--- config.mk ---
export PLATFORM = ihp-sg13g2
export DESIGN_NAME = alu_arbiter
export DESIGN_NICKNAME = d
export VERILOG_FILES = /design/src/rtl/alu_pkg.sv /design/src/rtl/alu_rr_picker.sv /design/src/rtl/alu_arbiter.sv
export SDC_FILE = /design/constraint.sdc
export NUM_CORES = 1
export LEC_CHECK = 0
export BUFFER_PORTS_ARGS = -buffer_cell sg13g2_buf_2
export CAP_MARGIN = 0
export CORE_MARGIN = 20
export CORE_UTILIZATION = 48
export CTS_CLUSTER_DIAMETER = 50
export CTS_CLUSTER_SIZE = 7
export DETAILED_ROUTE_END_ITERATION = 10
export HOLD_SLACK_MARGIN = 0.06
export PLACE_DENSITY = 0.88
export SYNTH_ARGS = -nofsm -noshare
export SYNTH_HDL_FRONTEND = slang
export SYNTH_SLANG_ARGS = --single-unit
--- constraint.sdc ---
create_clock -name clk -period 1.1 [get_ports clk]
set_input_delay 0.055 -clock clk [delete_from_list [all_inputs] [get_ports clk]]
set_output_delay 0.055 -clock clk [all_outputs]
set_load 0.05 [all_outputs]
--- src/rtl/alu_pkg.sv ---
// Shared definitions for the ALU arbiter slice: func codes, FSM states, grant id.
package alu_pkg;

  localparam logic [2:0] F_ADD  = 3'b000;
  localparam logic [2:0] F_SLL  = 3'b001;
  localparam logic [2:0] F_SLT  = 3'b010;
  localparam logic [2:0] F_SLTU = 3'b011;
  localparam logic [2:0] F_XOR  = 3'b100;
  localparam logic [2:0] F_SRL  = 3'b101;
  localparam logic [2:0] F_OR   = 3'b110;
  localparam logic [2:0] F_AND  = 3'b111;

  typedef enum logic [1:0] {IDLE, EXEC, RESP} state_t;

  typedef logic grant_t;

  // Shifts and compares are reserved codes the alu does not implement yet.
  function automatic logic func_supported(input logic [2:0] f);
    return (f == F_ADD) || (f == F_XOR) || (f == F_OR) || (f == F_AND);
  endfunction

endpackage

--- src/rtl/alu_rr_picker.sv ---
// Two-way request picker: round-robin on ties, or fixed priority to
// requester 0 when ALU_ARB_FIXED_PRIO_EN is defined.
module alu_rr_picker
  import alu_pkg::*;
(
  input  logic [1:0] req_valid,
  input  grant_t     last_grant,
  output logic       grant_valid,
  output grant_t     grant_id
);

  assign grant_valid = |req_valid;

`ifdef ALU_ARB_FIXED_PRIO_EN
  logic unused_last_grant;
  assign unused_last_grant = last_grant;
  assign grant_id          = ~req_valid[0];
`else
  always_comb begin
    grant_id = req_valid[1];
    if (&req_valid) grant_id = ~last_grant;
  end
`endif

endmodule

--- src/rtl/alu_arbiter.sv ---
// Shares one combinational alu between two requesters over valid/ready.
// Optional ALU_ARB_FIXED_PRIO_EN selects fixed priority instead of round-robin.
module alu_arbiter
  import alu_pkg::*;
#(
  parameter int unsigned XLEN = 64
) (
  input  logic              clk,
  input  logic              rst,
  input  logic [1:0]        req_valid,
  output logic [1:0]        req_ready,
  input  logic [5:0]        req_func,
  input  logic [1:0]        req_sign,
  input  logic [2*XLEN-1:0] req_a,
  input  logic [2*XLEN-1:0] req_b,
  output logic [1:0]        rsp_valid,
  input  logic [1:0]        rsp_ready,
  output logic [XLEN-1:0]   rsp_data,
  output logic              rsp_err,
  output logic [2:0]        alu_func,
  output logic              alu_sign,
  output logic [XLEN-1:0]   alu_op_a,
  output logic [XLEN-1:0]   alu_op_b,
  input  logic [XLEN-1:0]   alu_res
);

  state_t            state_q;
  grant_t            grant_q;
  grant_t            last_grant_q;
  logic [2:0]        func_q;
  logic              sign_q;
  logic [XLEN-1:0]   a_q;
  logic [XLEN-1:0]   b_q;
  logic [XLEN-1:0]   rsp_data_q;
  logic              rsp_err_q;
  logic [1:0]        rsp_valid_q;

  logic              grant_valid;
  grant_t            grant_id;
  logic              accept;

  alu_rr_picker u_picker (
    .req_valid   (req_valid),
    .last_grant  (last_grant_q),
    .grant_valid (grant_valid),
    .grant_id    (grant_id)
  );

  // Gated by rst so nothing is accepted in the reset cycle itself.
  assign accept = (state_q == IDLE) && grant_valid && !rst;

  always_comb begin
    req_ready = '0;
    if (accept) req_ready[grant_id] = 1'b1;
  end

  always_ff @(posedge clk) begin
    if (rst) begin
      state_q      <= IDLE;
      grant_q      <= grant_t'(1'b0);
      last_grant_q <= grant_t'(1'b1);
      func_q       <= '0;
      sign_q       <= 1'b0;
      a_q          <= '0;
      b_q          <= '0;
      rsp_data_q   <= '0;
      rsp_err_q    <= 1'b0;
      rsp_valid_q  <= '0;
    end else begin
      case (state_q)
        IDLE: begin
          if (accept) begin
            grant_q      <= grant_id;
            last_grant_q <= grant_id;
            func_q       <= grant_id ? req_func[5:3]        : req_func[2:0];
            sign_q       <= grant_id ? req_sign[1]          : req_sign[0];
            a_q          <= grant_id ? req_a[2*XLEN-1:XLEN] : req_a[XLEN-1:0];
            b_q          <= grant_id ? req_b[2*XLEN-1:XLEN] : req_b[XLEN-1:0];
            state_q      <= EXEC;
          end
        end
        EXEC: begin
          rsp_err_q            <= !func_supported(func_q);
          rsp_data_q           <= func_supported(func_q) ? alu_res : '0;
          rsp_valid_q[grant_q] <= 1'b1;
          state_q              <= RESP;
        end
        RESP: begin
          if (rsp_ready[grant_q]) begin
            rsp_valid_q <= '0;
            state_q     <= IDLE;
          end
        end
        default: state_q <= IDLE;
      endcase
    end
  end

  assign rsp_valid = rsp_valid_q;
  assign rsp_data  = rsp_data_q;
  assign rsp_err   = rsp_err_q;
  assign alu_func  = func_q;
  assign alu_sign  = sign_q;
  assign alu_op_a  = a_q;
  assign alu_op_b  = b_q;

endmodule

---- Word-level counts from Yosys, hierarchy flattened ----
Cells that the tools add are included.
storage, ports and cells
  input port bits ......................... 334
  bits in registers ....................... 203
operators by class
  multiplexer cells ....................... 17
  $lt $le $gt $ge ......................... 4
  equality and inequality tests ........... 7
  reductions and logical operators ........ 17
  bitwise operators ....................... 2
operators with widths
  operator                                              count
  2-to-1 mux 64 bit                                     3
  equality test 3 bit (second input constant)           3
  AND reduction 2 bit                                   4
  2-to-1 mux 1 bit                                      6
  2-to-1 mux 2 bit                                      3
  one-hot mux 2 bit (3 select lines)                    1
  logical AND 1 bit                                     4
  < comparator 1 x 2 -> 1 bit (second input constant)   2
  != test 2 bit (second input constant)                 2
  one-hot mux 2 bit (2 select lines)                    1
  zero test 3 bit                                       1
  logical OR 1 bit                                      3
  2-to-1 mux 3 bit                                      1
  demux 1 bit (select 1 bit)                            2
  equality test 2 x 1 -> 1 bit (second input constant)  1
  equality test 2 bit (second input constant)           1
  >= comparator 1 bit (second input constant)           2
  zero test 1 bit                                       2
  zero test 2 bit                                       1
  bitwise OR 2 bit                                      1
  nonzero test 2 bit                                    1
  OR reduction 2 bit                                    1
  inverter 1 bit                                        1

---- Logic depth before layout (Yosys ltp) ----
Gate-level depths: netlist of the first run.
  word-level depth ........................ 7
  depth in mapped cells ................... 8
  gate-level depth less buffers ........... 5

---- Hierarchy ----
A second synthesis of the first run with hierarchy kept.
unflattened totals
  cells, all modules ...................... 1,072
  area total of the unflattened synthesis .. 19,330.6 µm²
by module, submodules not included
  module         sequential area each (µm²)  instances  cells each  area each (µm²)
  alu_arbiter    9,944.7                     1          1,069       19,307.0
  alu_rr_picker  0.0                         1          3           23.6

---- Worst setup path before layout of the first run ----
No wires, ideal clock.
  path type ............................... reg-to-output
  start ................................... register state_q[1]
  end ..................................... output port req_ready[0]
  arrival time ............................ 0.928 ns
  cell stages (with the launch flop) ...... 7
  required time ........................... 1.045 ns
  slack ................................... 0.117 ns
  path through ............................ dfrbpq_1 > nor3_2 > nand2b_2 > buf_8 > buf_8 > buf_4 > nor2_1
on the way
  cells in the longest elaborated chain, start to end .. 4
ends and longest elaborated chain
  element                         RTL line           text
  from (decl)                     alu_arbiter.sv:27  state_t state_q;
  from (signal assigned)          alu_arbiter.sv:59  state_q <= IDLE;
  from (signal assigned)          alu_arbiter.sv:79  state_q <= EXEC;
  from (signal assigned)          alu_arbiter.sv:86  state_q <= RESP;
  zero test 2 bit                 alu_arbiter.sv:50  assign accept = (state_q == IDLE) && grant_valid && !rst;
  logical AND 1 bit (2 in a row)  alu_arbiter.sv:50
  2-to-1 mux 2 bit                alu_arbiter.sv:54  if (accept) req_ready[grant_id] = 1'b1;
  to (decl)                       alu_arbiter.sv:11  output logic [1:0] req_ready,
Every way passes these cells.

---- Worst setup path after layout of the first run ----
  start ................................... register state_q[0]
  end ..................................... register b_q[37] (netlist: alu_op_b[37])
on the way
  cells in the longest elaborated chain, start to end .. 4
ends and longest elaborated chain
  element                                   RTL line                              text
  zero test 2 bit (*)                       alu_arbiter.sv:50, alu_arbiter.sv:70
  logical AND 1 bit (2 in a row)            alu_arbiter.sv:50
  AND reduction 2 bit (no source line) (*)  --
  to (signal assigned)                      alu_arbiter.sv:78                     b_q <= grant_id ? req_b[2*XLEN-1:XLEN] : req_b[XLEN-1:0];
  to (decl)                                 alu_arbiter.sv:33                     logic [XLEN-1:0] b_q;
Mark *: on every way between the ends. The rest lies on a longest branch, timed or not.
A chain may end at the register's enable or synchronous reset.

==> flow_summary_export.csv, run 1 <==
group,metric,value,unit
clocking,cts.sinks,203,
timing,finalSetupViolations,162,
power_and_ir_drop,power.leakage,586.6,nW
drt,routed_wl,108000,um
power_and_ir_drop,switchingPower,0.006695,W
synthesis,synthTopCellsByArea,"dfrbpq_1, a221oi_1, a21oi_1",
global_route,grt_overflow,0,
outcome,outcome,"complete, but fails checks",
clocking,cts_tree,"done",
clocking,cts.path.max_buffers,3,
global_route,grt_util_all_layers,21.63,%
critical_path,start_kind,"flop",
floorplanning,io_pins,535,
finish,drive_gt1_share,36.60,%
floorplanning,start_util,49.62,%
outcome,violations,"setup timing",
critical_path,cp.required,1.21,ns
placement,dpl_cell_area,0.02420,mm2
synthesis,synth_area,0.01751,mm2
drt,firstDrtPassIters,5,
floorplanning,core_region_area,0.03530,mm2
drt,drtAntennaViolNets,0,
drt,drt_iter0_markers,2368,
clocking,clk_pin_slew,0.03,ns
power_and_ir_drop,clock_power_share,36.0,%
timing,finalCritPeriodShare,123.1,%
critical_path,path_max_fanout,8,
power_and_ir_drop,vdd_ir_drop_max,21.02,mV
worst_hold_path,hold_class,"in2reg",
drt,vias,16110,
timing,fmax,0.7385,GHz
clocking,cts.htree.levels,3,
synthesis,syn_avg_cell_area,17.71,um2
synthesis,synth_warnings,1,
floorplanning,die_h,231.0,um
power_and_ir_drop,seqPwrFrac,42.7,%
clocking,cts-buffers-inserted,43,
drt,drc,0,
floorplanning,dieArea,0.05337,mm2
clocking,insertion_delay,0.32,ns
floorplanning,die_w,231.0,um
placement,dpl.hpwl,47180,um
drt,wl_per_cell,48.58,um
placement,dp.cells,1801,
finish,post-route-cell-area,0.03403,mm2
global_route,grt_pass1_wl,127400,um
critical_path,crit_arrival,1.46,ns
timing,tightest_slew,0.2758,ns
synthesis,synth_top_area_share,56.79,%
critical_path,crit_path_end_kind,"flop",
floorplanning,fp-row-count,49,
timing,slew_viol_final,0,
timing,slew_headroom,89.00,%
timing,grt_setup_unrepaired,"yes",
placement,place_congestion,0.6598,
synthesis,synthDistinctLibCells,23,
global_route,grt_max_degree,9,
synthesis,ys.flop_type,"dfrbpq_1",
power_and_ir_drop,p_per_area,767.8,mW/mm2
timing,drv_fanout,0,
finish,area_growth,94.32,%
global_route,grt_pass1_vias,14190,
critical_path,critPathKind,"reg2reg",
drt,viasPerCell,7.245,
power_and_ir_drop,p_int,0.01943,W
timing,finalWorstSetupSlack,-0.2541,ns
synthesis,synthCells,989,
global_route,antenna_found_initial,0,
timing,fin_skew,0.009632,ns
critical_path,reg2regPathDepth,7,
finish,fill_cells,439,
timing,holdWs,0.2042,ns
finish,antenna_cells,0,
job,maxCapViolCount,0,
synthesis,ys_seq_elements,203,
power_and_ir_drop,pwr-share-comb,21.3,%
floorplanning,tap_cells,0,
synthesis,ys_seq_area_share,56.79,%
finish,final_cells,2224,
power_and_ir_drop,swShare,25.62,%
synthesis,synth_top_area_cell,"dfrbpq_1",
clocking,cts_root_buffer,"buf_8",
timing,fin_crit,1.354,ns
worst_hold_path,whs_path_depth,4,
timing,hold_viol_final,0,
finish,nNetsFinal,2539,
placement,portBuffers,534,
==> routing by layer <==
layer	up-vias	wire [um]	GRT usage, %
Metal4	162	23210	7.574
Metal3	2334	40700	29.92
Metal1	5900	-	-
Metal5	-	972	0.1734
Metal2	7717	43160	52.20
==> sequential cells by signal (all words and copies together) (netlist names) <==
| signal | count |
|---|---|
| rsp_err | 1 |
| last_grant_q | 1 |
| alu_sign | 1 |
| rsp_valid | 2 |
| state_q | 2 |
| alu_func | 3 |
| rsp_data | 64 |
| alu_op_b | 64 |
| grant_q | 1 |
| alu_op_a | 64 |
==> final timing paths <==
check	startpoint	endpoint	slack [ns]
hold reg to reg	alu_op_a[7]$_SDFFE_PP0P_	alu_op_a[7]$_SDFFE_PP0P_	0.33
setup / recovery	state_q[0]$_SDFFE_PP0P_	alu_op_b[37]$_SDFFE_PP0P_	-0.25
setup reg to reg	state_q[0]$_SDFFE_PP0P_	alu_op_b[37]$_SDFFE_PP0P_	-0.25
hold / removal	rsp_ready[0]	rsp_valid[1]$_SDFFE_PP0P_	0.20
==> worst max-delay path: stages (launching register included) <==
cell,delay [ns]
dfrbpq_2,0.20
nor3_2,0.13
nand2b_2,0.11
buf_1,0.12
buf_8,0.10
buf_4,0.11
buf_4,0.11
a221oi_1,0.27
==> cells by family after synthesis <==
| family | count (synthesis) | share of synthesized area, % |
|---|---|---|
| compound gates | 335 | 22.14 |
| buf+inv | 233 | 11.79 |
| simple gates | 216 | 9.129 |
| flops | 203 | 56.79 |
| mux | 1 | 0.1036 |
| other cells | 1 | 0.04145 |
==> cell usage after synthesis (2+ instances only) <==
library cell and n:
a221oi_1 132, nor2_1 68, nand2_1 138, buf_1 24
nand2b_1 2, dfrbpq_1 203, buf_8 22, a22oi_1 64
nor2b_1 3, inv_1 134, buf_2 22, a21oi_1 137
buf_4 30
==> layout make-up <==
type | instances | area [um2] | area share, %
inverter | 135 | 738.5 | 2.170
tie | 203 | 1473 | 4.329
clock inverter | 9 | 63.50 | 0.1866
timing repair buffer | 1067 | 13770 | 40.48
clock buffer | 55 | 2168 | 6.371
sequential | 203 | 9950 | 29.24
multi-input combinational | 552 | 5862 | 17.23
==> timing repair <==
| item | 4_1_cts | 5_1_grt |
|---|---|---|
| cloned | 0 | 0 |
| setup buffers | 1 | 32 |
| resized for setup | 34 | 255 |
| hold endpoints to repair | 196 | 0 |
| pin swaps | 8 | 134 |
| setup endpoints to repair | 41 | 191 |
| hold buffers | 328 | 0 |
==> metrics by stage <==
step	TNS (ns)	setup slack (ns)	util [%]	power, W
finish	-15.31	-0.2541	96.42	0.02613
global route	-19.42	-0.2502	96.42	0.02640
CTS	-0.1192	-0.02917	90.46	0.02416
detailed placement	-0.1250	-0.03139	68.57	0.01444
global placement	0	0.05023	68.57	0.01434
floorplan	0	0.1171	-	0.01312
==> power by group through the flow <==
stage / Sequential, W / Combinational [W] / Clock [W]
floorplan: 0.0120 / 0.00116 / 0
global placement: 0.0110 / 0.00330 / 0
detailed placement: 0.0111 / 0.00338 / 0
CTS: 0.0110 / 0.00421 / 0.00896
global route: 0.0112 / 0.00567 / 0.00958
finish: 0.0111 / 0.00557 / 0.00941
==> layout by cell type (no fill, tap or decap) <==
cell type	n
nand2_1	131
buf_4	27
a21oi_2	47
nor2_2	23
o21ai_1	1
a221oi_1	132
nor2b_1	3
nand2b_2	2
a21oi_1	91
buf_2	571
mux2_1	1
dfrbpq_1	200
nand2_2	7
nor2_1	45
buf_1	72
inv_1	136
nand2b_1	1
nor3_1	1
inv_2	7
buf_8	52
inv_4	1
and2_2	1
dfrbpq_2	3
tiehi	203
buf_16	72
nor3_2	1
a22oi_1	64
or2_1	1
dlygate4sd3_1	328
Power figures use the tool's default switching activity.
==> run 2: changes to the inputs <==
==> constraint.sdc (replaced) <==
create_clock -name clk -period 1.3 [get_ports clk]
set_input_delay 0.065 -clock clk [delete_from_list [all_inputs] [get_ports clk]]
set_output_delay 0.065 -clock clk [all_outputs]
set_load 0.05 [all_outputs]
==> run 2 against run 1 <==
The flow now finishes without violations. Critical path depth down 1. Fmax up 5.3%. Register-to-register slack better by 0.27 ns. Final cell count down 1.4%. Clock skew up 0.0014 ns. Die area unchanged. Power down 19%. Combinational power down 30%. Clock power down 15%. Critical path type unchanged. Largest power group unchanged. Highest routed layer unchanged.
==> flow_summary_export.csv, run 2 (same netlist as run 1, synthesis figures left out) <==
group,metric,value,unit
timing,slew_headroom,88.09,%
power_and_ir_drop,power.leakage,636.0,nW
floorplanning,core_region_area,0.03530,mm2
global_route,grt_overflow,0,
floorplanning,dieArea,0.05337,mm2
timing,tightest_slew,0.2986,ns
job,maxCapViolCount,0,
critical_path,start_kind,"flop",
finish,final_cells,2192,
timing,finalCritPeriodShare,98.88,%
drt,routed_wl,93070,um
finish,fill_cells,767,
global_route,grt_max_degree,9,
critical_path,path_cells,"nand2b_1 -> buf_2 -> buf_2 -> buf_1 -> a22oi_1 -> nor2_1",
power_and_ir_drop,vdd_ir_drop_max,10.61,mV
finish,final_common_cell,"buf_2",
global_route,grt_pass1_vias,13820,
timing,finalSetupViolations,0,
timing,holdWs,0.1126,ns
clocking,cts.path.max_buffers,3,
clocking,cts_tree,"done",
clocking,cts.sinks,203,
critical_path,path_max_fanout,8,
critical_path,crit_arrival,1.46,ns
drt,drc,0,
global_route,grt_util_all_layers,21.28,%
finish,nNetsFinal,2503,
global_route,antenna_found_initial,0,
floorplanning,tap_cells,0,
finish,drive_gt1_share,30.11,%
timing,fmax,0.7780,GHz
clocking,cts_root_buffer,"buf_8",
finish,final_core_util,89.66,%
clocking,cts-buffers-inserted,44,
critical_path,crit_top_cell,"buf_2",
placement,dpl.hpwl,46790,um
floorplanning,io_pins,535,
clocking,cts.htree.levels,3,
placement,dp.cells,1792,
clocking,clk_pin_slew,0.03,ns
placement,place_congestion,0.6702,
floorplanning,fp-row-count,49,
critical_path,max_stage_delay,0.22,ns
placement,dpl_cell_area,0.02384,mm2
drt,drtAntennaViolNets,0,
clocking,insertion_delay,0.31,ns
timing,fin_crit,1.285,ns
drt,firstDrtPassIters,5,
floorplanning,start_util,49.62,%
timing,slew_viol_final,0,
finish,antenna_cells,0,
floorplanning,die_w,231.0,um
critical_path,cpMaxStageDelayCell,"dfrbpq_1",
finish,area_growth,80.70,%
drt,wl_per_cell,42.46,um
outcome,outcome,"finished, final reports clean",
drt,viasPerCell,6.799,
worst_hold_path,hold_class,"in2reg",
finish,layout_common_cells,"buf_2, dlygate4sd3_1, dfrbpq_1, tiehi, inv_1",
timing,fin_skew,0.01105,ns
floorplanning,die_h,231.0,um
drt,vias,14900,
power_and_ir_drop,p_per_area,670.7,mW/mm2
drt,drt_iter0_markers,1925,
critical_path,crit_path_end_kind,"flop",
finish,post-route-cell-area,0.03165,mm2
placement,portBuffers,534,
timing,hold_viol_final,0,
critical_path,cp.required,1.48,ns
placement,pre_cts_slack,0.08247,ns
timing,drv_fanout,0,
global_route,grt_pass1_wl,124700,um
critical_path,critPathKind,"reg2reg",
timing,finalWorstSetupSlack,0.01462,ns
## run 2: cell type report
| cell class | count | area [um2] | area share, % |
|---|---|---|---|
| multi-input combinational | 552 | 5501 | 17.38 |
| inverter | 135 | 738.5 | 2.334 |
| clock buffer | 55 | 2190 | 6.920 |
| tie | 203 | 1473 | 4.656 |
| sequential | 203 | 9945 | 31.43 |
| clock inverter | 14 | 90.72 | 0.2867 |
| timing repair buffer | 1030 | 11710 | 36.99 |
## run 2: layer usage
metal	wire [um]	global-route usage [%]
Metal5	804	0.04495
Metal4	17290	7.452
Metal3	35930	29.25
Metal2	39040	51.72
## run 2: power by group
group | switching [W] | internal (W)
Clock | 0.00256 | 0.00539
Sequential | 0.000277 | 0.00911
Combinational | 0.00238 | 0.00150
Total | 0.00522 | 0.0160
## run 2: worst paths after layout
| kind | startpoint | slack (ns) | endpoint | depth (start not counted) |
|---|---|---|---|---|
| max reg2reg | state_q[1]$_SDFFE_PP0P_ | 0.01 | rsp_data[6]$_SDFFE_PP0P_ | 6 |
| min reg2reg | rsp_valid[1]$_SDFFE_PP0P_ | 0.30 | rsp_valid[1]$_SDFFE_PP0P_ | 2 |
| max | state_q[1]$_SDFFE_PP0P_ | 0.01 | rsp_data[6]$_SDFFE_PP0P_ | 6 |
| min | rsp_ready[1] | 0.11 | state_q[1]$_SDFFE_PP0P_ | 4 |
## run 2: metrics by stage
stage,total power (W),setup TNS (ns)
finish,0.02123,0
global route,0.02154,-0.01499
CTS,0.02041,0
detailed placement,0.01212,0
global placement,0.01203,0
floorplan,0.01111,0
## run 2: repair_timing
action	in CTS	in global routing
hold endpoints to repair	196	0
setup endpoints to repair	2	44
setup buffers	0	2
pin swaps	0	14
hold buffers	329	0
resized for setup	2	42
## run 2: critical path: cells and delay by family (launching register included)
family	cells	cell delay, ns
buf+inv	3	0.53
flops	1	0.22
simple gates	2	0.21
compound gates	1	0.21
==> run 3: changes to the inputs <==
--- a/config.mk
+++ b/config.mk
@@ -5,15 +5,16 @@
 export SDC_FILE = /design/constraint.sdc
 export NUM_CORES = 1
 export LEC_CHECK = 0
+export ABC_AREA = 1
 export BUFFER_PORTS_ARGS = -buffer_cell sg13g2_buf_2
 export CAP_MARGIN = 0
 export CORE_MARGIN = 20
-export CORE_UTILIZATION = 48
+export CORE_UTILIZATION = 49
 export CTS_CLUSTER_DIAMETER = 50
 export CTS_CLUSTER_SIZE = 7
 export DETAILED_ROUTE_END_ITERATION = 10
 export HOLD_SLACK_MARGIN = 0.06
-export PLACE_DENSITY = 0.88
+export PLACE_DENSITY = 0.85
 export SYNTH_ARGS = -nofsm -noshare
 export SYNTH_HDL_FRONTEND = slang
 export SYNTH_SLANG_ARGS = --single-unit
==> constraint.sdc (replaced) <==
create_clock -name clk -period 1.3 [get_ports clk]
set_input_delay 0 -clock clk [delete_from_list [all_inputs] [get_ports clk]]
set_output_delay 0 -clock clk [all_outputs]
set_load 0.05 [all_outputs]
==> run 3 against run 2 <==
The run now ends with setup timing unresolved. Synthesized area increased by 24%. Critical path depth increased by 3. Clock power increased by 2%. Worst setup slack got worse by 0.086 ns. Clock skew increased by 0.0039 ns. Sequential share of layout area decreased by 3.9 points. Wire length increased by 6.1%. Highest routed layer unchanged.
==> flow_summary_export.csv, run 3 <==
group,metric,value,unit
synthesis,ys.flop_type,"dfrbpq_1",
drt,vias,17450,
synthesis,synthTopCellsByArea,"dfrbpq_1, nand2_1, nor2b_1",
drt,drc,0,
global_route,grt_util_all_layers,19.06,%
drt,drtAntennaViolNets,0,
placement,dp.cells,2476,
power_and_ir_drop,pwr-share-comb,21.0,%
finish,drive_gt1_share,25.97,%
synthesis,synth_top_area_cell,"dfrbpq_1",
worst_hold_path,whs_path_depth,4,
finish,antenna_cells,0,
floorplanning,dieArea,0.06276,mm2
global_route,grt_pass1_wl,132100,um
clocking,cts.path.max_buffers,3,
timing,finalCritPeriodShare,105.5,%
power_and_ir_drop,p_int,0.01656,W
synthesis,synth_area,0.02172,mm2
synthesis,synthDistinctLibCells,19,
timing,fin_setup_tns,-0.2386,ns
finish,final_common_cell,"nand2_1",
critical_path,max_stage_delay,0.22,ns
worst_hold_path,hold_class,"in2reg",
critical_path,reg2regPathDepth,9,
drt,routed_wl,98790,um
critical_path,cpMaxStageDelayCell,"buf_1",
global_route,grt_max_degree,9,
placement,dpl.hpwl,51320,um
global_route,grt_pass1_vias,16270,
finish,fill_cells,1234,
floorplanning,core_region_area,0.04291,mm2
timing,finalSetupViolations,8,
floorplanning,die_w,250.5,um
critical_path,crit_path_end_kind,"flop",
power_and_ir_drop,clock_power_share,36.7,%
power_and_ir_drop,switchingPower,0.005588,W
clocking,cts_tree,"done",
outcome,violations,"setup timing",
synthesis,synth_top_area_share,45.79,%
timing,fin_skew,0.01490,ns
timing,drv_fanout,0,
timing,tightest_slew,0.2083,ns
timing,slew_viol_final,0,
power_and_ir_drop,p_per_area,612.9,mW/mm2
power_and_ir_drop,swShare,25.23,%
synthesis,syn_avg_cell_area,13.09,um2
synthesis,ys_seq_area_share,45.79,%
finish,area_growth,66.41,%
placement,portBuffers,534,
finish,final_cells,2880,
floorplanning,tap_cells,0,
outcome,outcome,"complete, but fails checks",
power_and_ir_drop,power.leakage,858.6,nW
timing,fmax,0.7293,GHz
drt,viasPerCell,6.057,
drt,drt_iter0_markers,2189,
timing,fin_crit,1.371,ns
job,maxCapViolCount,0,
critical_path,path_cells,"nand2_1 -> nand2_2 -> buf_8 -> buf_2 -> buf_1 -> nand2_1 -> nand2_2 -> nor2_2 -> nor2_1",
floorplanning,die_h,250.5,um
synthesis,synth.top_cells.by_count,"nand2_1, nor2_1, dfrbpq_1",
clocking,cts-buffers-inserted,45,
critical_path,crit_arrival,1.52,ns
drt,firstDrtPassIters,5,
global_route,antenna_found_initial,0,
critical_path,critPathKind,"reg2reg",
power_and_ir_drop,vdd_ir_drop_max,23.44,mV
power_and_ir_drop,seqPwrFrac,42.4,%
clocking,cts.sinks,203,
critical_path,cp.required,1.45,ns
timing,slew_headroom,91.69,%
synthesis,synth_warnings,1,
clocking,clk_pin_slew,0.03,ns
critical_path,start_kind,"flop",
floorplanning,io_pins,535,
drt,wl_per_cell,34.30,um
timing,hold_viol_final,0,
clocking,insertion_delay,0.31,ns
critical_path,path_max_fanout,8,
synthesis,yosysMostFrequentCell,"nand2_1",
clocking,cts_root_buffer,"buf_8",
finish,nNetsFinal,3192,
floorplanning,start_util,50.60,%
synthesis,synthCells,1659,
finish,layout_common_cells,"nand2_1, buf_2, dlygate4sd3_1",
synthesis,ys_seq_elements,203,
timing,finalWorstSetupSlack,-0.07126,ns
placement,place_congestion,0.6582,
clocking,cts.htree.levels,3,
global_route,grt_overflow,0,
floorplanning,fp-row-count,54,
[run 3: stage by stage]
step | util [%] | area (um2) | power (W) | hold WS (ns) | worst slack [ns]
after floorplan | - | 23180 | 0.01168 | 0.1752 | 0.2899
after global placement | 65.58 | 28140 | 0.01274 | 0.1918 | 0.1512
after detailed placement | 65.61 | 28160 | 0.01283 | 0.1917 | -0.04711
after CTS | 83.85 | 35990 | 0.02139 | 0.06828 | 0.01461
after global routing | 84.21 | 36140 | 0.02260 | 0.06895 | -0.09163
final | 84.21 | 36140 | 0.02215 | 0.08092 | -0.07126
[run 3: power by group through the flow]
| stage | Combinational, W | Clock [W] | Sequential, W |
|---|---|---|---|
| detailed placement | 0.00345 | 0 | 0.00938 |
| global placement | 0.00338 | 0 | 0.00936 |
| global route | 0.00484 | 0.00835 | 0.00940 |
| CTS | 0.00412 | 0.00795 | 0.00932 |
| finish | 0.00464 | 0.00813 | 0.00938 |
| floorplan | 0.00153 | 0 | 0.0102 |
[run 3: final cells by class]
type | count | area (um2) | share of cell area (%)
timing repair buffer | 1056 | 12000 | 33.21
tie | 203 | 1473 | 4.077
inverter | 138 | 758.4 | 2.099
clock buffer | 59 | 2284 | 6.321
multi-input combinational | 1211 | 9605 | 26.58
sequential | 203 | 9948 | 27.53
clock inverter | 10 | 67.13 | 0.1858
[run 3: worst paths after layout]
kind / startpoint / endpoint / slack, ns
worst max-delay path: last_grant_q$_SDFFE_PP1P_ / alu_op_b[48]$_SDFFE_PP0P_ / -0.07
worst min-delay path: req_a[85] / alu_op_a[21]$_SDFFE_PP0P_ / 0.08
worst max register to register: last_grant_q$_SDFFE_PP1P_ / alu_op_b[48]$_SDFFE_PP0P_ / -0.07
worst min register to register: rsp_valid[0]$_SDFFE_PP0P_ / rsp_valid[0]$_SDFFE_PP0P_ / 0.29
[run 3: metal layers]
layer	wire length, um	vias up	GRT usage [%]
Metal5	911	-	0.3887
Metal4	17120	99	5.960
Metal3	38520	1841	26.33
Metal2	42240	8241	46.38
Metal1	-	7264	-
[run 3: cells by family after synthesis]
family	Yosys count	share of synthesized area, %
simple gates	1140	41.14
compound gates	71	2.983
other cells	1	0.03342
flops	203	45.79
buf+inv	244	10.05
[run 3: timing repair]
action                                 4_1_cts  5_1_grt
gates resized for setup                      9       45
endpoints found under the hold margin      199        0
hold buffers                               331        0
pin swaps                                    2        3
setup buffers                                2        4
setup endpoints to repair                   19       90
[run 3: worst max-delay path: cells and delay by family, from the launching register on]
| kind | cells | cell delay [ns] |
|---|---|---|
| simple gates | 6 | 0.55 |
| buf+inv | 3 | 0.45 |
| flops | 1 | 0.21 |
